[config.mk]
export PLATFORM = asap7
export DESIGN_NAME = muldiv_sequencer_flat
export DESIGN_NICKNAME = d
export VERILOG_FILES = /design/src/rtl/muldiv_pkg.sv /design/src/rtl/muldiv_if.sv /design/src/rtl/muldiv_step.sv /design/src/rtl/muldiv_sequencer.sv /design/src/flat_wrapper.sv
export SDC_FILE = /design/constraint.sdc
export NUM_CORES = 1
export LEC_CHECK = 0
export ABC_AREA = 0
export BUFFER_PORTS_ARGS = -buffer_cell BUFx2_ASAP7_75t_R
export CAP_MARGIN = 20
export CORE_ASPECT_RATIO = 0.8
export CORE_MARGIN = 1
export CORE_UTILIZATION = 55
export CORNER = BC
export CTS_CLUSTER_SIZE = 20
export DETAILED_ROUTE_END_ITERATION = 16
export PLACE_DENSITY = 0.75
export SETUP_SLACK_MARGIN = 15.0
export SKIP_CTS_REPAIR_TIMING = 1
export SYNTH_ARGS = -nofsm -noshare
export SYNTH_HDL_FRONTEND = slang
export SYNTH_SLANG_ARGS = --single-unit
export TNS_END_PERCENT = 5
[constraint.sdc]
# times in ps, capacitances in fF
create_clock -name clk -period 488 [get_ports clk]
set_input_delay 24.4 -clock clk [delete_from_list [all_inputs] [get_ports clk]]
set_output_delay 24.4 -clock clk [all_outputs]
set_load 0.5 [all_outputs]
[src/rtl/muldiv_pkg.sv]
// Shared types and decode helpers for the RV32M iterative multiply/divide unit.
// Latency: n/a (package only).
// Backpressure: n/a (package only).
package muldiv_pkg;

  localparam int XLEN = 32;
  localparam int CW   = $clog2(XLEN);

  localparam logic [2:0] F3_MUL    = 3'b000;
  localparam logic [2:0] F3_MULH   = 3'b001;
  localparam logic [2:0] F3_MULHSU = 3'b010;
  localparam logic [2:0] F3_MULHU  = 3'b011;
  localparam logic [2:0] F3_DIV    = 3'b100;
  localparam logic [2:0] F3_DIVU   = 3'b101;
  localparam logic [2:0] F3_REM    = 3'b110;
  localparam logic [2:0] F3_REMU   = 3'b111;

  typedef enum logic [2:0] {
    IDLE,
    PREP,
    CALC,
    FIX,
    DONE
  } state_t;

  // Decoded view of funct3: which datapath, which operands are signed,
  // and whether the upper half (MULH*) / remainder (REM*) is selected.
  typedef struct packed {
    logic is_div;
    logic a_signed;
    logic b_signed;
    logic sel_hi;
  } op_dec_t;

  // Result of the special-case check (divide by zero, signed overflow,
  // multiply by zero).
  typedef struct packed {
    logic            hit;
    logic [XLEN-1:0] val;
  } special_t;

  function automatic logic is_div(input logic [2:0] f3);
    return f3[2];
  endfunction

  // 2'b{a_signed, b_signed}
  function automatic logic [1:0] is_signed(input logic [2:0] f3);
    logic [1:0] s;
    case (f3)
      F3_MULH, F3_DIV, F3_REM: s = 2'b11;
      F3_MULHSU:               s = 2'b10;
      default:                 s = 2'b00;
    endcase
    return s;
  endfunction

  function automatic op_dec_t decode_op(input logic [2:0] f3);
    op_dec_t    d;
    logic [1:0] s;
    s          = is_signed(f3);
    d.is_div   = is_div(f3);
    d.a_signed = s[1];
    d.b_signed = s[0];
    d.sel_hi   = f3[2] ? f3[1] : (f3 != F3_MUL);
    return d;
  endfunction

  // Architecturally defined results that do not come out of the plain
  // magnitude datapath (or that can be skipped entirely).
  function automatic special_t special_result(input logic [2:0]      f3,
                                              input logic [XLEN-1:0] a,
                                              input logic [XLEN-1:0] b);
    special_t sp;
    sp.hit = 1'b0;
    sp.val = '0;
    if (f3[2]) begin
      if (b == '0) begin
        sp.hit = 1'b1;
        sp.val = f3[1] ? a : '1;
      end else if (!f3[0] && a == {1'b1, {(XLEN-1){1'b0}}} && b == '1) begin
        sp.hit = 1'b1;
        sp.val = f3[1] ? '0 : a;
      end
    end else if (a == '0 || b == '0) begin
      sp.hit = 1'b1;
      sp.val = '0;
    end
    return sp;
  endfunction

endpackage

[src/rtl/muldiv_if.sv]
// Request/result bundle between the execute stage and the multiply/divide unit.
// Latency: n/a (wiring only).
// Backpressure: stall is the unit's hold request to the pipeline.
interface muldiv_if;
  import muldiv_pkg::*;

  logic            start;
  logic [2:0]      Funct3;
  logic [XLEN-1:0] SrcA;
  logic [XLEN-1:0] SrcB;
  logic            flush;
  logic            stall;
  logic            busy;
  logic            done;
  logic [XLEN-1:0] Result;

  // Pipeline side: issues operations and consumes results.
  modport master (
    output start, Funct3, SrcA, SrcB, flush,
    input  stall, busy, done, Result
  );

  // Unit side.
  modport slave (
    input  start, Funct3, SrcA, SrcB, flush,
    output stall, busy, done, Result
  );

endinterface

[src/rtl/muldiv_step.sv]
// One iteration of the shared datapath: add-or-pass (multiply) or trial subtract (divide).
// Latency: combinational.
// Backpressure: none.
module muldiv_step
  import muldiv_pkg::*;
(
  input  logic              is_div,
  input  logic [2*XLEN-1:0] acc_in,
  input  logic [XLEN-1:0]   opnd,
  output logic [2*XLEN-1:0] acc_out
);

  logic [XLEN:0]   sum;
  logic [XLEN:0]   rem_sh;
  logic [XLEN-1:0] diff;
  logic            fits;

  // Multiply: {hi,lo} with multiplier in lo; add multiplicand on lo[0], shift right.
  // Divide: {rem,quot}; shift left, keep the subtraction when the divisor fits.
  always_comb begin
    sum     = {1'b0, acc_in[2*XLEN-1:XLEN]} + (acc_in[0] ? {1'b0, opnd} : '0);
    rem_sh  = acc_in[2*XLEN-1:XLEN-1];
    fits    = (rem_sh >= {1'b0, opnd});
    diff    = rem_sh[XLEN-1:0] - opnd;
    acc_out = {sum, acc_in[XLEN-1:1]};
    if (is_div) begin
      if (fits) begin
        acc_out = {diff, acc_in[XLEN-2:0], 1'b1};
      end else begin
        acc_out = {rem_sh[XLEN-1:0], acc_in[XLEN-2:0], 1'b0};
      end
    end
  end

endmodule

[src/rtl/muldiv_sequencer.sv]
// Iterative RV32M multiply/divide with its own FSM; MULDIV_EARLY_OUT_EN skips CALC for special cases.
// Latency: XLEN+3 cycles start-to-done (2 for early-out cases when MULDIV_EARLY_OUT_EN is defined).
// Backpressure: stall holds the pipeline from accepted start until the DONE cycle; flush aborts.
module muldiv_sequencer
  import muldiv_pkg::*;
(
  input  logic clk,
  input  logic reset,
  muldiv_if.slave bus
);

  state_t            state;
  logic [2:0]        f3_q;
  logic [XLEN-1:0]   a_q;
  logic [XLEN-1:0]   b_q;
  logic [XLEN-1:0]   opnd_q;
  logic [2*XLEN-1:0] acc_q;
  logic [CW-1:0]     count_q;
  logic              neg_q;
  logic              busy_q;
  logic              done_q;
  logic [XLEN-1:0]   res_q;

  op_dec_t           dec;
  special_t          sp;
  logic              a_neg;
  logic              b_neg;
  logic [XLEN-1:0]   a_mag;
  logic [XLEN-1:0]   b_mag;
  logic [2*XLEN-1:0] prod;
  logic [XLEN-1:0]   quot;
  logic [XLEN-1:0]   rem;
  logic [XLEN-1:0]   fix_res;
  logic [2*XLEN-1:0] step_acc;

  muldiv_step u_step (
    .is_div  (dec.is_div),
    .acc_in  (acc_q),
    .opnd    (opnd_q),
    .acc_out (step_acc)
  );

  // Operand magnitudes for PREP and the sign-corrected, selected result for FIX.
  always_comb begin
    dec   = decode_op(f3_q);
    sp    = special_result(f3_q, a_q, b_q);
    a_neg = dec.a_signed & a_q[XLEN-1];
    b_neg = dec.b_signed & b_q[XLEN-1];
    a_mag = a_neg ? (~a_q + 1'b1) : a_q;
    b_mag = b_neg ? (~b_q + 1'b1) : b_q;
    prod  = neg_q ? (~acc_q + 1'b1) : acc_q;
    quot  = neg_q ? (~acc_q[XLEN-1:0] + 1'b1) : acc_q[XLEN-1:0];
    rem   = neg_q ? (~acc_q[2*XLEN-1:XLEN] + 1'b1) : acc_q[2*XLEN-1:XLEN];
    if (sp.hit) begin
      fix_res = sp.val;
    end else if (dec.is_div) begin
      fix_res = dec.sel_hi ? rem : quot;
    end else begin
      fix_res = dec.sel_hi ? prod[2*XLEN-1:XLEN] : prod[XLEN-1:0];
    end
  end

  // Sequencing FSM with the counter, datapath registers and registered outputs.
  always_ff @(posedge clk or posedge reset) begin
    if (reset) begin
      state   <= IDLE;
      f3_q    <= '0;
      a_q     <= '0;
      b_q     <= '0;
      opnd_q  <= '0;
      acc_q   <= '0;
      count_q <= '0;
      neg_q   <= 1'b0;
      busy_q  <= 1'b0;
      done_q  <= 1'b0;
      res_q   <= '0;
    end else if (bus.flush) begin
      // Abort: Result keeps its last completed value.
      state  <= IDLE;
      busy_q <= 1'b0;
      done_q <= 1'b0;
    end else begin
      case (state)
        IDLE: begin
          done_q <= 1'b0;
          if (bus.start) begin
            f3_q   <= bus.Funct3;
            a_q    <= bus.SrcA;
            b_q    <= bus.SrcB;
            busy_q <= 1'b1;
            state  <= PREP;
          end
        end
        PREP: begin
          count_q <= CW'(XLEN-1);
          if (dec.is_div) begin
            acc_q  <= {{XLEN{1'b0}}, a_mag};
            opnd_q <= b_mag;
            // Remainder follows the dividend's sign, quotient the xor.
            neg_q  <= dec.sel_hi ? a_neg : (a_neg ^ b_neg);
          end else begin
            acc_q  <= {{XLEN{1'b0}}, b_mag};
            opnd_q <= a_mag;
            neg_q  <= a_neg ^ b_neg;
          end
`ifdef MULDIV_EARLY_OUT_EN
          if (sp.hit) begin
            res_q  <= sp.val;
            busy_q <= 1'b0;
            done_q <= 1'b1;
            state  <= DONE;
          end else begin
            state  <= CALC;
          end
`else
          state <= CALC;
`endif
        end
        CALC: begin
          acc_q   <= step_acc;
          count_q <= count_q - 1'b1;
          if (count_q == '0) begin
            state <= FIX;
          end
        end
        FIX: begin
          res_q  <= fix_res;
          busy_q <= 1'b0;
          done_q <= 1'b1;
          state  <= DONE;
        end
        DONE: begin
          done_q <= 1'b0;
          state  <= IDLE;
        end
        default: begin
          busy_q <= 1'b0;
          done_q <= 1'b0;
          state  <= IDLE;
        end
      endcase
    end
  end

  assign bus.stall  = ((state == IDLE) & bus.start & ~bus.flush) | busy_q;
  assign bus.busy   = busy_q;
  assign bus.done   = done_q;
  assign bus.Result = res_q;

endmodule

[src/flat_wrapper.sv]
// flat-port wrapper written by rule: the top's interface ports become plain ports
module muldiv_sequencer_flat import muldiv_pkg::*;
  (clk, reset, bus_start, bus_Funct3, bus_SrcA, bus_SrcB, bus_flush, bus_stall, bus_busy, bus_done, bus_Result);
  muldiv_if bus_i ();
  input  logic clk;
  input  logic reset;
  input wire logic [$bits(bus_i.start)-1:0] bus_start;
  input wire logic [$bits(bus_i.Funct3)-1:0] bus_Funct3;
  input wire logic [$bits(bus_i.SrcA)-1:0] bus_SrcA;
  input wire logic [$bits(bus_i.SrcB)-1:0] bus_SrcB;
  input wire logic [$bits(bus_i.flush)-1:0] bus_flush;
  output wire logic [$bits(bus_i.stall)-1:0] bus_stall;
  output wire logic [$bits(bus_i.busy)-1:0] bus_busy;
  output wire logic [$bits(bus_i.done)-1:0] bus_done;
  output wire logic [$bits(bus_i.Result)-1:0] bus_Result;
  assign bus_i.start = bus_start;
  assign bus_i.Funct3 = bus_Funct3;
  assign bus_i.SrcA = bus_SrcA;
  assign bus_i.SrcB = bus_SrcB;
  assign bus_i.flush = bus_flush;
  assign bus_stall = bus_i.stall;
  assign bus_busy = bus_i.busy;
  assign bus_done = bus_i.done;
  assign bus_Result = bus_i.Result;
  muldiv_sequencer u_core (.clk(clk), .reset(reset), .bus(bus_i));
endmodule
[asap7_excerpts/config.mk]
# From asap7/config.mk (excerpt)
# A value set with ?= is a default, which the design's own settings replace.
export DONT_USE_CELLS          = *x1p*_ASAP7* *xp*_ASAP7*
export DONT_USE_CELLS          += SDF* ICG*
export IO_PLACER_H             ?= M4
export IO_PLACER_V             ?= M5
export PLACE_DENSITY ?= 0.60
export MIN_ROUTING_LAYER       ?= M2
export MIN_CLK_ROUTING_LAYER   ?= M4
export MAX_ROUTING_LAYER       ?= M7
[asap7_excerpts/tech.lef]
# From asap7/lef/asap7_tech_1x_201209.lef (excerpt)
LAYER M2
  TYPE ROUTING ;
  DIRECTION HORIZONTAL ;
  WIDTH 0.018 ;
  PITCH 0.045 0.036 ;
END M2
LAYER M3
  TYPE ROUTING ;
  DIRECTION VERTICAL ;
  PITCH 0.036 ;
  WIDTH 0.018 ;
END M3
LAYER M4
  TYPE ROUTING ;
  DIRECTION HORIZONTAL ;
  PITCH 0.048 ;
  WIDTH 0.024 ;
END M4
LAYER M5
  TYPE ROUTING ;
  DIRECTION VERTICAL ;
  PITCH 0.048 ;
  WIDTH 0.024 ;
END M5
LAYER M6
  TYPE ROUTING ;
  DIRECTION HORIZONTAL ;
  PITCH 0.064 ;
  WIDTH 0.032 ;
END M6
LAYER M7
  TYPE ROUTING ;
  DIRECTION VERTICAL ;
  PITCH 0.064 ;
  WIDTH 0.032 ;
  TYPE ROUTING ;
  DIRECTION VERTICAL ;
END M7
# From asap7/lef/asap7sc7p5t_28_R_1x_220121a.lef (excerpt)
SITE asap7sc7p5t
  CLASS CORE ;
  SIZE 0.054 BY 0.270 ;
END asap7sc7p5t
[asap7_excerpts/setRC.tcl]
# From asap7/setRC.tcl (excerpt)
# kohm/um and fF/um, for estimates until the routed wires are extracted.
set_layer_rc -layer M2 -resistance 4.62311E-02 -capacitance 1.84542E-01
set_layer_rc -layer M3 -resistance 3.63251E-02 -capacitance 1.53955E-01
set_layer_rc -layer M4 -resistance 2.03083E-02 -capacitance 1.89434E-01
set_layer_rc -layer M5 -resistance 1.93005E-02 -capacitance 1.71593E-01
set_layer_rc -layer M6 -resistance 1.18619E-02 -capacitance 1.76146E-01
set_layer_rc -layer M7 -resistance 1.25311E-02 -capacitance 1.47030E-01
set_wire_rc -signal -resistance 3.23151E-02 -capacitance 1.73323E-01
set_wire_rc -clock -resistance 5.13971E-02 -capacitance 1.44549E-01
[asap7_excerpts/cells.lib]
/* Excerpt of the cell library that the flow read, with its values unchanged. Cells: for some kinds
   of gate, the type with the most instances after synthesis of the first run. It also covers part
   of the worst setup path after layout of the first run. Some of that path's arcs have their delay
   table, with only the index points near the path's slews and loads. Where several tables fit an
   arc's edges, the slowest sets its delay; tables that set no delay on this path are left out. All
   files have the units and conditions of the first. Other cells, attributes and tables are omitted.
   */
/* asap7/lib/NLDM/asap7sc7p5t_AO_RVT_FF_nldm_211120.lib.gz */
library (asap7sc7p5t_AO_RVT_FF_nldm_211120) {
  delay_model : table_lookup;
  capacitive_load_unit (1,ff);
  leakage_power_unit : "1pW";
  time_unit : "1ps";
  voltage_unit : "1V";
  nom_temperature : 0;
  nom_voltage : 0.77;
  operating_conditions (PVT_0P77V_0C) {
    process : 1;
    temperature : 0;
    voltage : 0.77;
  }
  lu_table_template (delay_template_7x7_x1) {
    variable_1 : input_net_transition;
    variable_2 : total_output_net_capacitance;
  }
  cell (AO21x1_ASAP7_75t_R) {
    area : 0.08748;
    leakage_power () {
      value : 82.0151;
    }
    pin (Y) {
      direction : output;
      function : "(A1 * A2) + (B)";
    }
    pin (A1) {
      direction : input;
      capacitance : 0.620008;
    }
    pin (A2) {
      direction : input;
      capacitance : 0.634173;
    }
    pin (B) {
      direction : input;
      capacitance : 0.634463;
    }
  }
  cell (AO32x1_ASAP7_75t_R) {
    area : 0.11664;
    pin (Y) {
      direction : output;
      function : "(A1 * A2 * A3) + (B1 * B2)";
      timing () {
        related_pin : "A3";
        timing_sense : positive_unate;
        timing_type : combinational;
        when : "(A1 * A2 * !B1 * !B2)";
        cell_rise (delay_template_7x7_x1) {
          index_1 ("5, 10");
          index_2 ("0.72, 1.44, 2.88");
          values ( \
            "17.1115, 19.6371, 23.9981", \
            "17.8374, 20.3667, 24.7343" \
          );
        }
      }
    }
    pin (A1) {
      direction : input;
      capacitance : 0.555933;
    }
    pin (A2) {
      direction : input;
      capacitance : 0.469737;
    }
    pin (A3) {
      direction : input;
      capacitance : 0.517448;
    }
    pin (B1) {
      direction : input;
      capacitance : 0.485909;
    }
    pin (B2) {
      direction : input;
      capacitance : 0.443089;
    }
  }
}
/* asap7/lib/NLDM/asap7sc7p5t_INVBUF_RVT_FF_nldm_220122.lib.gz */
library (asap7sc7p5t_INVBUF_RVT_FF_nldm_211120) {
  cell (BUFx2_ASAP7_75t_R) {
    area : 0.0729;
    leakage_power () {
      value : 86.9786;
    }
    pin (Y) {
      direction : output;
      function : "A";
    }
    pin (A) {
      direction : input;
      capacitance : 0.577042;
    }
  }
}
/* asap7/lib/NLDM/asap7sc7p5t_SIMPLE_RVT_FF_nldm_211120.lib.gz */
library (asap7sc7p5t_SIMPLE_RVT_FF_nldm_250407) {
  lu_table_template (delay_template_7x7) {
    variable_1 : input_net_transition;
    variable_2 : total_output_net_capacitance;
  }
  cell (AND2x2_ASAP7_75t_R) {
    area : 0.08748;
    cell_leakage_power : 91.3895;
    leakage_power () {
      value : 91.3895;
    }
    pin (Y) {
      direction : output;
      function : "(A * B)";
      timing () {
        related_pin : "B";
        timing_sense : positive_unate;
        timing_type : combinational;
        cell_rise (delay_template_7x7) {
          index_1 ("5, 10, 20, 40, 80, 160, 320");
          index_2 ("1.44, 2.88, 5.76, 11.52");
          values ( \
            "14.5526, 17.064, 21.3821, 29.3052", \
            "16.0074, 18.5079, 22.8394, 30.7643", \
            "18.674, 21.1732, 25.5252, 33.439", \
            "22.2, 24.7497, 29.1523, 37.1895", \
            "26.787, 29.3834, 33.8191, 41.8233", \
            "32.2677, 35.0826, 39.6322, 47.6557", \
            "38.3376, 41.5458, 46.4652, 54.6509" \
          );
        }
      }
    }
    pin (A) {
      direction : input;
      capacitance : 0.565527;
    }
    pin (B) {
      direction : input;
      capacitance : 0.577011;
    }
  }
  cell (NOR3x1_ASAP7_75t_R) {
    area : 0.16038;
    pin (Y) {
      direction : output;
      function : "(!A * !B * !C)";
      timing () {
        related_pin : "C";
        timing_sense : negative_unate;
        timing_type : combinational;
        cell_fall (delay_template_7x7) {
          index_1 ("10, 20");
          index_2 ("11.52, 23.04, 46.08");
          values ( \
            "36.9095, 63.7837, 117.33", \
            "40.0999, 66.9701, 120.523" \
          );
        }
      }
    }
    pin (A) {
      direction : input;
      capacitance : 1.43523;
    }
    pin (B) {
      direction : input;
      capacitance : 1.39649;
    }
    pin (C) {
      direction : input;
      capacitance : 1.3572;
    }
  }
  cell (XNOR2x2_ASAP7_75t_R) {
    area : 0.16038;
    cell_leakage_power : 154.365;
    leakage_power () {
      value : 154.365;
    }
    pin (Y) {
      direction : output;
      function : "(A * B) + (!A * !B)";
      timing () {
        related_pin : "B";
        timing_sense : non_unate;
        timing_type : combinational;
        cell_rise (delay_template_7x7) {
          index_1 ("40, 80, 160");
          index_2 ("2.88, 5.76");
          values ( \
            "30.251, 34.3231", \
            "35.4639, 39.5367", \
            "42.9341, 47.0218" \
          );
        }
      }
    }
    pin (A) {
      direction : input;
      capacitance : 1.08224;
    }
    pin (B) {
      direction : input;
      capacitance : 1.01434;
    }
  }
}
/* asap7/lib/NLDM/asap7sc7p5t_SEQ_RVT_FF_nldm_220123.lib */
library (asap7sc7p5t_SEQ_RVT_FF_nldm_220123) {
  cell (DFFASRHQNx1_ASAP7_75t_R) {
    area : 0.37908;
    leakage_power () {
      value : 190.671;
    }
    pin (QN) {
      direction : output;
      function : "IQN";
    }
    pin (CLK) {
      direction : input;
      capacitance : 0.503152;
    }
    pin (D) {
      direction : input;
      capacitance : 0.623429;
    }
    pin (RESETN) {
      direction : input;
      capacitance : 0.802909;
    }
    pin (SETN) {
      direction : input;
      capacitance : 1.16446;
    }
    ff (IQN,IQNN) {
      clear : "!SETN";
      clocked_on : "CLK";
      next_state : "!D";
      preset : "!RESETN";
    }
  }
}
* The excerpt's cells in the synthesized netlist of the first run *
instances and area
  cell                           count  area of all instances (µm²)
  AO21x1                         319    27.906
  DFFASRHQNx1                    206    78.090
  XNOR2x2                        206    33.038
  BUFx2                          181    13.195
  AND2x2                         167    14.609
  AO32x1                         52     6.065
  NOR3x1                         7      1.123
  types not in the excerpt (40)  1,334  134.909
  total                          2,472  308.936

* Slew, load and delay along the final worst setup path of the first run *
Extracted parasitics: loads include the wires, and delays are computed at the effective capacitance, not at the whole load.

launch
  path type = register to register
  clock arrival at the launching flip-flop = 66.1 ps

arcs
  cell         arc      edges       wire delay to the input (ps)  input transition (ps)  output load (fF)  arc delay (ps)
  DFFASRHQNx1  CLK->QN  rise->rise  0.0                           14.5                   12.65             77.4
  XNOR2x2      B->Y     rise->rise  1.5                           85.8                   3.41              36.5
  AND4x1       B->Y     rise->rise  0.6                           16.6                   2.45              28.7
  AND2x2       A->Y     rise->rise  0.3                           20.9                   2.30              19.0
  AND2x2       B->Y     rise->rise  0.1                           11.2                   2.91              18.7
  AND5x1       B->Y     rise->rise  0.4                           13.0                   1.44              30.1
  NOR3x1       C->Y     rise->fall  0.1                           16.2                   12.42             39.9
  NAND2x1      A->Y     fall->rise  0.7                           73.9                   13.13             64.2
  AND2x2       B->Y     rise->rise  0.8                           93.9                   8.38              37.6
  AO221x1      B2->Y    rise->rise  2.6                           33.2                   0.58              20.6
  AO32x1       A3->Y    rise->rise  0.0                           9.9                    0.70              17.7

end of the path
  arrival time = 463.7 ps
  data required time = 542.0 ps
  slack = 78.2 ps

==> results of run 1 <==
==> per-layer routing <==
| metal | vias to the layer above | GRT usage, % | part of all wire [%] |
|---|---|---|---|
| M1 | 9305 | - | - |
| M2 | 14300 | 38.6 | 31 |
| M3 | 2906 | 29.1 | 46 |
| M4 | 284 | 7.26 | 20 |
| M5 | 6 | 2.09 | 2.6 |
| M6 | 0 | 0.331 | 0.24 |
| M7 | - | 0 | 0 |
==> per-stage QoR <==
| stage | hold slack (ps) | util [%] | cells | setup WS [ps] | power, W |
|---|---|---|---|---|---|
| 2_1_floorplan | 29.3 | - | 2677 | 73.7 | 0.00590 |
| 3_3_place_gp | 39.4 | 57.4 | 2809 | 99.6 | 0.00644 |
| 3_5_place_dp | 39.5 | 57.4 | 2809 | 93.2 | 0.00648 |
| 4_1_cts | -30.2 | 58.3 | 2830 | 91.4 | 0.00700 |
| 5_1_grt | 1.16 | 60.9 | 3036 | 75.7 | 0.00735 |
| 6_report | -2.15 | 60.9 | 3036 | 78.2 | 0.00720 |
==> kinds of logic after synthesis <==
| logic type | Yosys count |
|---|---|
| AO/OA/AOI/OAI | 872 |
| XOR/XNOR | 247 |
| adder cells (fa/ha/maj) | 27 |
| buffers and inverters | 362 |
| flip-flops | 206 |
| other | 1 |
| AND/OR/NAND/NOR | 757 |
==> path summary, 6_finish.rpt <==
check,start,to,depth (start not counted)
worst max-delay path,u_core.acc_q[49],u_core.acc_q[48],10
worst min-delay path,reset,u_core.opnd_q[9],4
worst max register to register,u_core.acc_q[49],u_core.acc_q[48],10
worst min register to register,u_core.bus.Result[29],u_core.bus.Result[29],1
max in group asynchronous,reset,u_core.bus.Result[21],5
min in group clk,bus_SrcA[22],u_core.a_q[22],5
==> cell usage in the layout, fill, tap and decap left out, types with 56 or more instances in the layout <==
master and count:
BUFx2 313, OR3x1 64, OA21x2 147, OA211x2 132, AOI21x1 64, TIEHIx1 206, XNOR2x2 206, AND2x2 167
DFFASRHQNx1 206, NOR2x1 83, OR2x2 56, INVx1 151, NAND2x1 145, AND3x1 128, AO21x1 319
==> area by class of cell <==
class / count / share of cell area [%]
Multi-Input combinational cell: 1903 / 61.4
Tap cell: 196 / 1.68
Inverter: 155 / 2.02
Tie cell: 206 / 2.65
Timing Repair Buffer: 349 / 7.76
Clock buffer: 19 / 1.43
Sequential cell: 206 / 23.0
Clock inverter: 2 / 0.0429
==> tightest hold or removal path, cell delays in order <==
cell,delay (ps)
BUFx2,10
BUFx2,12
BUFx2,13
INVx3,21
==> flip-flops by register name (all words and copies together) (netlist names) <==
register	cells
u_core.state	3
u_core.b_q	32
u_core.acc_q	64
u_core.f3_q	3
u_core.neg_q	1
u_core.count_q	5
u_core.opnd_q	32
u_core.bus.Result	32
u_core.bus.busy	1
u_core.a_q	32
u_core.bus.done	1
==> power by group through the flow <==
| stage | logic (W) | registers [W] | clock network, W |
|---|---|---|---|
| 6_report | 0.00518 | 0.00150 | 0.000522 |
| 5_1_grt | 0.00530 | 0.00151 | 0.000536 |
| 4_1_cts | 0.00500 | 0.00148 | 0.000518 |
| 3_5_place_dp | 0.00499 | 0.00149 | 0 |
| 3_3_place_gp | 0.00495 | 0.00149 | 0 |
| 2_1_floorplan | 0.00470 | 0.00120 | 0 |
==> summary.md, run 1 <==
| Metric | Value |
|---|---|
| DRT iter0 DRCs | `903` |
| WL M4 | `1850 um` |
| Register bit total from synthesis | `206` |
| Total of max-cap violations | `0` |
| H-tree depth | `1` |
| IO Count | `106` |
| Synth cell count leaders | `319 x AO21x1, 206 x DFFASRHQNx1, 206 x XNOR2x2, 181 x BUFx2, 167 x AND2x2` |
| M3 WL | `4230 um` |
| Most frequent cell after synthesis | `AO21x1` |
| Pre-antenna DRT Iters | `7` |
| Post-route minimum period | `410 ps` |
| Number of global-route vias before repair | `21600` |
| Largest net degree at the start of global routing | `111` |
| Post-route cell area | `340 sq um` |
| Syn avg cell area | `0.125 sq um` |
| DRC | `0` |
| Fmax | `2440 MHz` |
| WP buf/inv | `0` |
| Total global routing track utilization | `15.7%` |
| Final Setup Violations | `0` |
| P&R area growth vs syn | `9.93%` |
| Compound-gate portion of the synthesized area | `30.9%` |
| Slew margin rel. | `27.7%` |
| Fill cells | `2777` |
| Routed wire length | `9240 um` |
| Register area share after synthesis | `25.3%` |
| Critical path class | `flop to flop` |
| Fraction of registers with async set/reset | `100%` |
| Outcome | `complete, but fails checks` |
| Nets@finish | `2908` |
| Family with the most delay on the worst path | `simple AND/OR/NAND/NOR gates` |
| Int Power | `0.00402 W` |
| Switching power | `0.00318 W` |
| Port bufs | `105` |
| Violated checks | `hold timing` |
| M2 Wirelength | `2910 um` |
| Initial Util | `55.4%` |
| Worst Hold Class | `input pin to async pin` |
| Measured slew at the worst slew-check pin | `231 ps` |
| Critical Path Fanout Max | `14` |
| Crit path arrival time | `464 ps` |
| Peak supply drop | `8050 uV` |
| CP Capture Type | `flop` |
| Area leader, netlist | `DFFASRHQNx1` |
| Die height | `23.2 um` |
| Delay of the slowest critical-path stage | `77 ps` |
| CP max-delay cell | `DFFASRHQNx1` |
| Crit path launch type | `flop` |
| R2r setup slk | `78 ps` |
| Clock sinks | `206` |
| Num CTS Buffers | `14` |
| DP Area | `320 sq um` |
| Clock Latency Late Sink | `67 ps` |
| Ant. Diodes | `0` |
| Die Footprint | `661 sq um` |
| Post-DP HPWL | `6760 um` |
| CTS clk-pin slew, worst paths | `16 ps` |
| Clock root buffer | `BUFx8` |
| Mapped Area | `309 sq um` |
| Xor/xnor share of the synthesized area | `12.8%` |
| Main synth FF type | `DFFASRHQNx1` |
| RePlAce Congestion | `0.650` |
| Sequential Power Share | `20.8%` |
| Worst path most repeated cell | `AND2x2` |
| RSZ-0062 raised after global routing | `false` |
| Mapped Cells | `2472` |
| Wire per inst | `3.04 um` |
| Ys Warns | `1` |
| Leak Pwr | `210 nW` |
| Synth top area cells | `DFFASRHQNx1 25%, XNOR2x2 11%, AO21x1 9.0%` |
| Tcrit/Tclk final | `84.0%` |
| Share of cells above drive strength 1 | `41.5%` |
| Avg Vias per Cell | `8.84` |
| Hold Worst Slack | `-2.15 ps` |
| Sw Share | `44.1%` |
| Final Max Tran Viols | `0` |
| First-pass GRT wire length | `12900 um` |
| Comb power frac | `71.9%` |
| Reg area | `78.1 sq um` |
| Max Root-Sink Buffers | `3` |
| Largest family of logic cells by synthesized area | `compound AO/OA/AOI/OAI gates` |
| CTS tree | `built` |
| Row count | `78` |
| Required @ worst endpoint | `542 ps` |
| Top-area cell type share of the netlist area | `25.3%` |
| Multi-input logic area | `209 sq um` |
| Setup TNS Final | `0 ps` |
| Routed Antenna Nets | `0` |
| Power per cell area | `21200 nW/um^2` |
| Adder-Cell Fraction of Synth Area | `1.19%` |
| Final Hold Vio Count | `4` |
| CP Cell Sequence | `XNOR2x2, AND4x1, AND2x2, AND2x2, AND5x1, NOR3x1, NAND2x1, AND2x2, AO221x1, AO32x1` |
| Via count of the routed design | `26800` |
| Simple-Gate Fraction of Synth Area | `22.5%` |
| Synth unique cells | `47` |
| Clock power frac | `7.3%` |
| Clock skew | `7.26 ps` |
| Die Wd | `28.5 um` |
| Total core area | `557 sq um` |
| Grt total ovfl | `0` |
No activity file was read; power rests on OpenSTA's default activity.
==> run 2, diff against run 1 <==
--- a/config.mk
+++ b/config.mk
@@ -14,7 +14,7 @@
 export CORNER = BC
 export CTS_CLUSTER_SIZE = 20
 export DETAILED_ROUTE_END_ITERATION = 16
-export PLACE_DENSITY = 0.75
+export PLACE_DENSITY = 0.77
 export SETUP_SLACK_MARGIN = 15.0
 export SKIP_CTS_REPAIR_TIMING = 1
 export SYNTH_ARGS = -nofsm -noshare
==> constraint.sdc (replaced) <==
# times in ps, capacitances in fF
create_clock -name clk -period 340 [get_ports clk]
set_input_delay 17 -clock clk [delete_from_list [all_inputs] [get_ports clk]]
set_output_delay 17 -clock clk [all_outputs]
set_load 0.5 [all_outputs]
==> run 2 against run 1 <==
Compared with the run above:
- the flow now finishes without violations
- hold slack better by 3.7 ps
- register-to-register slack worse by 70 ps
- via count grew 4.4%
- sequential power is 19% higher
- clock skew fell by 0.59 ps
- power is 50% higher
- fmax increased by 24%
- non-clock buffer count increased by 202
- core utilization rose by 3.3 points
- die area unchanged
- clock power increased by 48%
- largest cell class unchanged
- highest routed layer unchanged
==> summary.md, run 2 (synthesis results as in run 1) <==
| Metric | Value |
|---|---|
| Peak supply drop | `14600 uV (was 8050 uV)` |
| Final Setup Violations | `0 (unchanged)` |
| Initial Util | `55.4% (unchanged)` |
| Crit path launch type | `flop (unchanged)` |
| Worst R2R Start | `u_core.a_q[2] (was u_core.acc_q[49])` |
| Via count of the routed design | `28000 (was 26800)` |
| WHS Path Cells | `4` |
| Die Footprint | `661 sq um (unchanged)` |
| Total global routing track utilization | `15.8% (was 15.7%)` |
| Fmax | `3020 MHz (was 2440 MHz)` |
| CP max-delay cell | `DFFASRHQNx1 (unchanged)` |
| Critical path class | `flop to flop (unchanged)` |
| CP Capture Type | `flop (unchanged)` |
| Clock root buffer | `BUFx8 (unchanged)` |
| Share of cells above drive strength 1 | `45.6% (was 41.5%)` |
| CP Cell Sequence | `AND5x2, AND4x1, AND5x2, AND5x2, AND4x1, AO221x2, NOR2x2, BUFx3, AO21x1 (was XNOR2x2, AND4x1, AND2x2, AND2x2, AND5x1, NOR3x1, NAND2x1, AND2x2, AO221x1, AO32x1)` |
| Most frequent cells in the layout | `366 x BUFx2, 317 x AO21x1, 206 x XNOR2x2, 206 x DFFASRHQNx1, 206 x TIEHIx1 (was 319 x AO21x1, 313 x BUFx2, 206 x XNOR2x2, 206 x DFFASRHQNx1, 206 x TIEHIx1)` |
| Power Total | `0.0108 W (was 0.00720 W)` |
| Die Wd | `28.5 um (unchanged)` |
| H-tree depth | `1 (unchanged)` |
| Required @ worst endpoint | `397 ps (was 542 ps)` |
| Worst setup path startpoint | `u_core.a_q[2] (was u_core.acc_q[49])` |
| Commonest non-fill, non-tap cell in the layout | `BUFx2 (was AO21x1)` |
| First-pass GRT wire length | `13100 um (was 12900 um)` |
| RSZ-0062 raised after global routing | `true (was false)` |
| Outcome | `finished clean (was complete, but fails checks)` |
| P&R area growth vs syn | `15.9% (was 9.93%)` |
| R2r setup slk | `8 ps (was 78 ps)` |
| Max FFs per register | `64 (unchanged)` |
| Measured slew at the worst slew-check pin | `151 ps (was 231 ps)` |
| Avg Vias per Cell | `8.66 (was 8.84)` |
| Row count | `78 (unchanged)` |
| Number of global-route vias before repair | `22200 (was 21600)` |
| Tcrit/Tclk final | `97.5% (was 84.0%)` |
| Clock skew | `6.68 ps (was 7.26 ps)` |
| Post-route minimum period | `332 ps (was 410 ps)` |
| Post-DP HPWL | `7000 um (was 6760 um)` |
| Slew margin rel. | `52.7% (was 27.7%)` |
| Clock sinks | `206 (unchanged)` |
| Crit path arrival time | `389 ps (was 464 ps)` |
| Fill cells | `2638 (was 2777)` |
| Nets@finish | `3110 (was 2908)` |
| Dpl cells | `2931 (was 2809)` |
| Power per cell area | `30100 nW/um^2 (was 21200 nW/um^2)` |
| Family with the most delay on the worst path | `simple AND/OR/NAND/NOR gates (unchanged)` |
| IO Count | `106 (unchanged)` |
| Final Max Tran Viols | `0 (unchanged)` |
| WP buf/inv | `1 (was 0)` |
| Ant. Diodes | `0 (unchanged)` |
| CTS tree | `built (unchanged)` |
| Reg2reg path depth | `9 (was 10)` |
| Largest net degree at the start of global routing | `74 (was 111)` |
| Leak Pwr | `226 nW (was 210 nW)` |
| Delay of the slowest critical-path stage | `48 ps (was 77 ps)` |
| RePlAce Congestion | `0.661 (was 0.650)` |
| Largest Register | `u_core.acc_q (unchanged)` |
| Grt total ovfl | `0 (unchanged)` |
| Clock Latency Late Sink | `67 ps (about the same)` |
| Port bufs | `105 (unchanged)` |
| Post-Layout Cell Count | `3236 (was 3036)` |
| DRT iter0 DRCs | `828 (was 903)` |
| Num CTS Buffers | `14 (unchanged)` |
| Max Root-Sink Buffers | `3 (unchanged)` |
| FF-to-FF End | `u_core.bus.Result[28] (was u_core.acc_q[48])` |
| Final Hold Vio Count | `0 (was 4)` |
| Pre-antenna DRT Iters | `7 (unchanged)` |
| Worst path most repeated cell | `AND5x2 (was AND2x2)` |
| Routed Antenna Nets | `0 (unchanged)` |
| Critical Path Fanout Max | `18 (was 14)` |
| WP depth | `9 (was 10)` |
| Total core area | `557 sq um (unchanged)` |
| Die height | `23.2 um (unchanged)` |
| Total of max-cap violations | `0 (unchanged)` |
| CTS clk-pin slew, worst paths | `12 ps (was 16 ps)` |
| DRC | `0 (unchanged)` |
| Routed wire length | `9530 um (was 9240 um)` |
| Worst Hold Class | `input pin to flop (was input pin to async pin)` |
| Crit path capture | `u_core.bus.Result[28] (was u_core.acc_q[48])` |
| Wire per inst | `2.95 um (was 3.04 um)` |
## run 2: changes by cell type in the layout (fill, tap and decap cells not counted), sizes merged
cell | previous run | this run
INV | 157 | 156
BUF | 368 | 569
## run 2: layout make-up
| class | instances | area (sq um) | share of cell area (%) |
|---|---|---|---|
| multi-input cells | 1903 | 209 | 58.4 |
| flip-flops and latches | 206 | 78.1 | 21.8 |
| repair buffers | 551 | 44.2 | 12.3 |
| tie cells | 206 | 9.01 | 2.52 |
| inverters | 155 | 6.90 | 1.93 |
| well taps | 196 | 5.72 | 1.60 |
| clock buffers | 18 | 5.07 | 1.42 |
| clock inverters | 1 | 0.0875 | 0.0244 |
## run 2: layer usage
metal  GRT usage, %  up-vias  wire, um
M7                0        -         0
M6                0        0        41
M5             2.24       12       264
M4             8.51      288      1940
M3             30.0     3094      4460
M2             37.3    14900      2830
M1                -     9706         -
## run 2: metrics by stage
stage,util [%],hold WS [ps],instance area (sq um),setup TNS (ps),setup WS (ps)
detailed placement,59.4,33.4,331,0,10.8
global placement,59.4,33.3,331,0,13.8
floorplan,-,21.9,318,-648,-62.3
global route,64.3,-0.479,358,0,5.60
CTS,60.3,-39.4,336,0,7.27
finish,64.3,1.54,358,0,8.41
## run 2: how the worst min path moves through the flow
stage	startpoint	to	slack, ps
finish	bus_flush	u_core.count_q[0]	2
global route	bus_SrcB[4]	u_core.b_q[4]	-0.5
CTS	bus_SrcB[18]	u_core.b_q[18]	-39
detailed placement	bus_SrcB[23]	u_core.b_q[23]	33
global placement	bus_SrcA[14]	u_core.a_q[14]	33
floorplan	bus_SrcB[0]	u_core.b_q[0]	22
## run 2: where the power goes
group	internal, W	leakage [nW]	switching [W]
combinational	0.00432	197	0.00389
sequential	0.00139	24.4	0.000397
clock	0.000422	5.12	0.000349
## run 2: worst register-to-register path, stage delays in order (launching register included)
cell,delay (ps)
DFFASRHQNx1,48
AND5x2,36
AND4x1,29
AND5x2,37
AND5x2,38
AND4x1,32
AO221x2,37
NOR2x2,11
BUFx3,27
AO21x1,30
==> run 3, diff against run 2 <==
--- a/config.mk
+++ b/config.mk
@@ -10,11 +10,11 @@
 export CAP_MARGIN = 20
 export CORE_ASPECT_RATIO = 0.8
 export CORE_MARGIN = 1
-export CORE_UTILIZATION = 55
+export CORE_UTILIZATION = 57
 export CORNER = BC
 export CTS_CLUSTER_SIZE = 20
 export DETAILED_ROUTE_END_ITERATION = 16
-export PLACE_DENSITY = 0.77
+export PLACE_DENSITY = 0.8
 export SETUP_SLACK_MARGIN = 15.0
 export SKIP_CTS_REPAIR_TIMING = 1
 export SYNTH_ARGS = -nofsm -noshare
==> run 3 against run 2 <==
Compared with the run above:
- worst setup slack better by 4.1 ps
- first-iteration DRC count up 9.1%
- clock power decreased by 1%
- design area fell by 0.86%
- clock-buffer cell count increased by 1
- largest power group unchanged
- sequential share of layout area rose by 0.19 points
==> summary.md, run 3 (synthesis results as in run 1) <==
| Metric | Value |
|---|---|
| Initial Util | `58.0% (was 55.4%)` |
| DRT iter0 DRCs | `903 (was 828)` |
| Peak supply drop | `12200 uV (was 14600 uV)` |
| Worst path most repeated cell | `AND5x2 (unchanged)` |
| Total core area | `533 sq um (was 557 sq um)` |
| Post-route cell area | `355 sq um (was 358 sq um)` |
| Worst Hold Class | `input pin to flop (unchanged)` |
| Largest net degree at the start of global routing | `111 (was 74)` |
| Die Footprint | `640 sq um (was 661 sq um)` |
| Slew margin rel. | `43.2% (was 52.7%)` |
| Required @ worst endpoint | `398 ps (was 397 ps)` |
| First-pass GRT wire length | `13300 um (was 13100 um)` |
| Nets@finish | `3082 (was 3110)` |
| Number of global-route vias before repair | `22500 (was 22200)` |
| Critical Path Fanout Max | `5 (was 18)` |
| DRC | `0 (unchanged)` |
| Avg Vias per Cell | `8.83 (was 8.66)` |
| Final Max Tran Viols | `0 (unchanged)` |
| Total of max-cap violations | `0 (unchanged)` |
| Delay of the slowest critical-path stage | `49 ps (was 48 ps)` |
| Power Total | `0.0107 W (was 0.0108 W)` |
| Tcrit/Tclk final | `96.3% (was 97.5%)` |
| Grt total ovfl | `0 (unchanged)` |
| CTS clk-pin slew, worst paths | `14 ps (was 12 ps)` |
| Post-DP HPWL | `7070 um (was 7000 um)` |
| Routed wire length | `9680 um (was 9530 um)` |
| Largest Register | `u_core.acc_q (unchanged)` |
| IO Count | `106 (unchanged)` |
| Power per cell area | `30300 nW/um^2 (was 30100 nW/um^2)` |
| Post-route minimum period | `327 ps (was 332 ps)` |
| RSZ-0062 raised after global routing | `true (unchanged)` |
| Total global routing track utilization | `16.4% (was 15.8%)` |
| Critical path class | `flop to flop (unchanged)` |
| Fill cells | `2500 (was 2638)` |
| Clock root buffer | `BUFx8 (unchanged)` |
| Crit path arrival time | `386 ps (was 389 ps)` |
| Family with the most delay on the worst path | `simple AND/OR/NAND/NOR gates (unchanged)` |
| Final Setup Violations | `0 (unchanged)` |
| Layout Utilization | `66.6% (was 64.3%)` |
| Commonest non-fill, non-tap cell in the layout | `BUFx2 (unchanged)` |
| Die Wd | `28.0 um (was 28.5 um)` |
| Most frequent cells in the layout | `342 x BUFx2, 318 x AO21x1, 206 x XNOR2x2, 206 x DFFASRHQNx1, 206 x TIEHIx1 (was 366 x BUFx2, 317 x AO21x1, 206 x XNOR2x2, 206 x DFFASRHQNx1, 206 x TIEHIx1)` |
| Outcome | `finished clean (unchanged)` |
| Final Hold Vio Count | `0 (unchanged)` |
| Num CTS Buffers | `14 (unchanged)` |
| Max Root-Sink Buffers | `3 (unchanged)` |
| Clock skew | `6.67 ps (was 6.68 ps)` |
| P&R area growth vs syn | `14.9% (was 15.9%)` |
| Leak Pwr | `224 nW (was 226 nW)` |
| Wire per inst | `3.02 um (was 2.95 um)` |
| Clock sinks | `206 (unchanged)` |
| CP Cell Sequence | `AND5x2, AND4x1, AND5x2, AND5x2, AND4x1, AO221x2, NOR2x2, OA211x2, OR2x2 (was AND5x2, AND4x1, AND5x2, AND5x2, AND4x1, AO221x2, NOR2x2, BUFx3, AO21x1)` |
| Max FFs per register | `64 (unchanged)` |
| CP max-delay cell | `DFFASRHQNx1 (unchanged)` |
| Clock Latency Late Sink | `66 ps (was 67 ps)` |
| Ant. Diodes | `0 (unchanged)` |
| Fmax | `3050 MHz (was 3020 MHz)` |
| Pre-antenna DRT Iters | `5 (was 7)` |
| CTS tree | `built (unchanged)` |
| Share of cells above drive strength 1 | `44.9% (was 45.6%)` |
| CP Capture Type | `flop (unchanged)` |
| Row count | `76 (was 78)` |
| RePlAce Congestion | `0.661 (unchanged)` |
| Routed Antenna Nets | `0 (unchanged)` |
| WP buf/inv | `0 (was 1)` |
| Die height | `22.8 um (was 23.2 um)` |
| H-tree depth | `1 (unchanged)` |
| Hold Worst Slack | `2.07 ps (was 1.54 ps)` |
| Via count of the routed design | `28300 (was 28000)` |
| Crit path launch type | `flop (unchanged)` |
| Measured slew at the worst slew-check pin | `182 ps (was 151 ps)` |
| Port bufs | `105 (unchanged)` |
| DP Area | `331 sq um (about the same)` |
==> run 3: area by class of cell <==
type | instances | area [sq um] | area share (%)
inverter | 155 | 6.88 | 1.94
sequential | 206 | 78.1 | 22.0
timing repair buffer | 523 | 41.7 | 11.8
clock buffer | 19 | 4.99 | 1.40
clock inverter | 1 | 0.102 | 0.0288
tie | 206 | 9.01 | 2.54
multi-input combinational | 1903 | 209 | 58.8
tap | 191 | 5.57 | 1.57
==> run 3: metal layers <==
metal	part of all wire, %	vias up	global-route usage (%)	wire length [um]
M1	-	9652	-	-
M2	29	15000	38.6	2850
M3	46	3285	30.8	4480
M4	21	320	8.75	2040
M5	2.9	25	2.31	277
M6	0.35	2	0	34
M7	0.021	-	0	2
==> run 3: report_power, final <==
part	internal [W]	leakage (nW)	total, W	switching (W)
combinational	0.00429	195	0.00819	0.00391
sequential	0.00139	24.4	0.00179	0.000399
clock	0.000410	5.00	0.000762	0.000352
==> run 3: worst register-to-register path: stages, from the launching register on <==
cell and delay [ps]:
DFFASRHQNx1 49, AND5x2 36, AND4x1 29, AND5x2 36, AND5x2 38, AND4x1 31
AO221x2 37, NOR2x2 11, OA211x2 36, OR2x2 19
==> run 3: stage by stage <==
step / cells / setup TNS (ps) / setup WS [ps]
floorplan: 2677 / -648 / -62.3
global placement: 2934 / 0 / 14.7
detailed placement: 2934 / 0 / 12.9
CTS: 2954 / 0 / 9.07
global route: 3204 / 0 / 7.52
finish: 3204 / 0 / 12.5
==> run 3: worst paths after layout <==
check                                      startpoint               endpoint  slack [ps]  cells after the start
worst min register to register  u_core.bus.Result[25]  u_core.bus.Result[25]          40                      1
min in group asynchronous                       reset       u_core.acc_q[43]           5                      5
worst min-delay path                     bus_SrcA[23]         u_core.a_q[23]           2                      5
worst max-delay path                    u_core.a_q[2]   u_core.bus.Result[5]          13                      9
worst max register to register          u_core.a_q[2]   u_core.bus.Result[5]          13                      9
max in group asynchronous                       reset  u_core.bus.Result[31]         225                      6
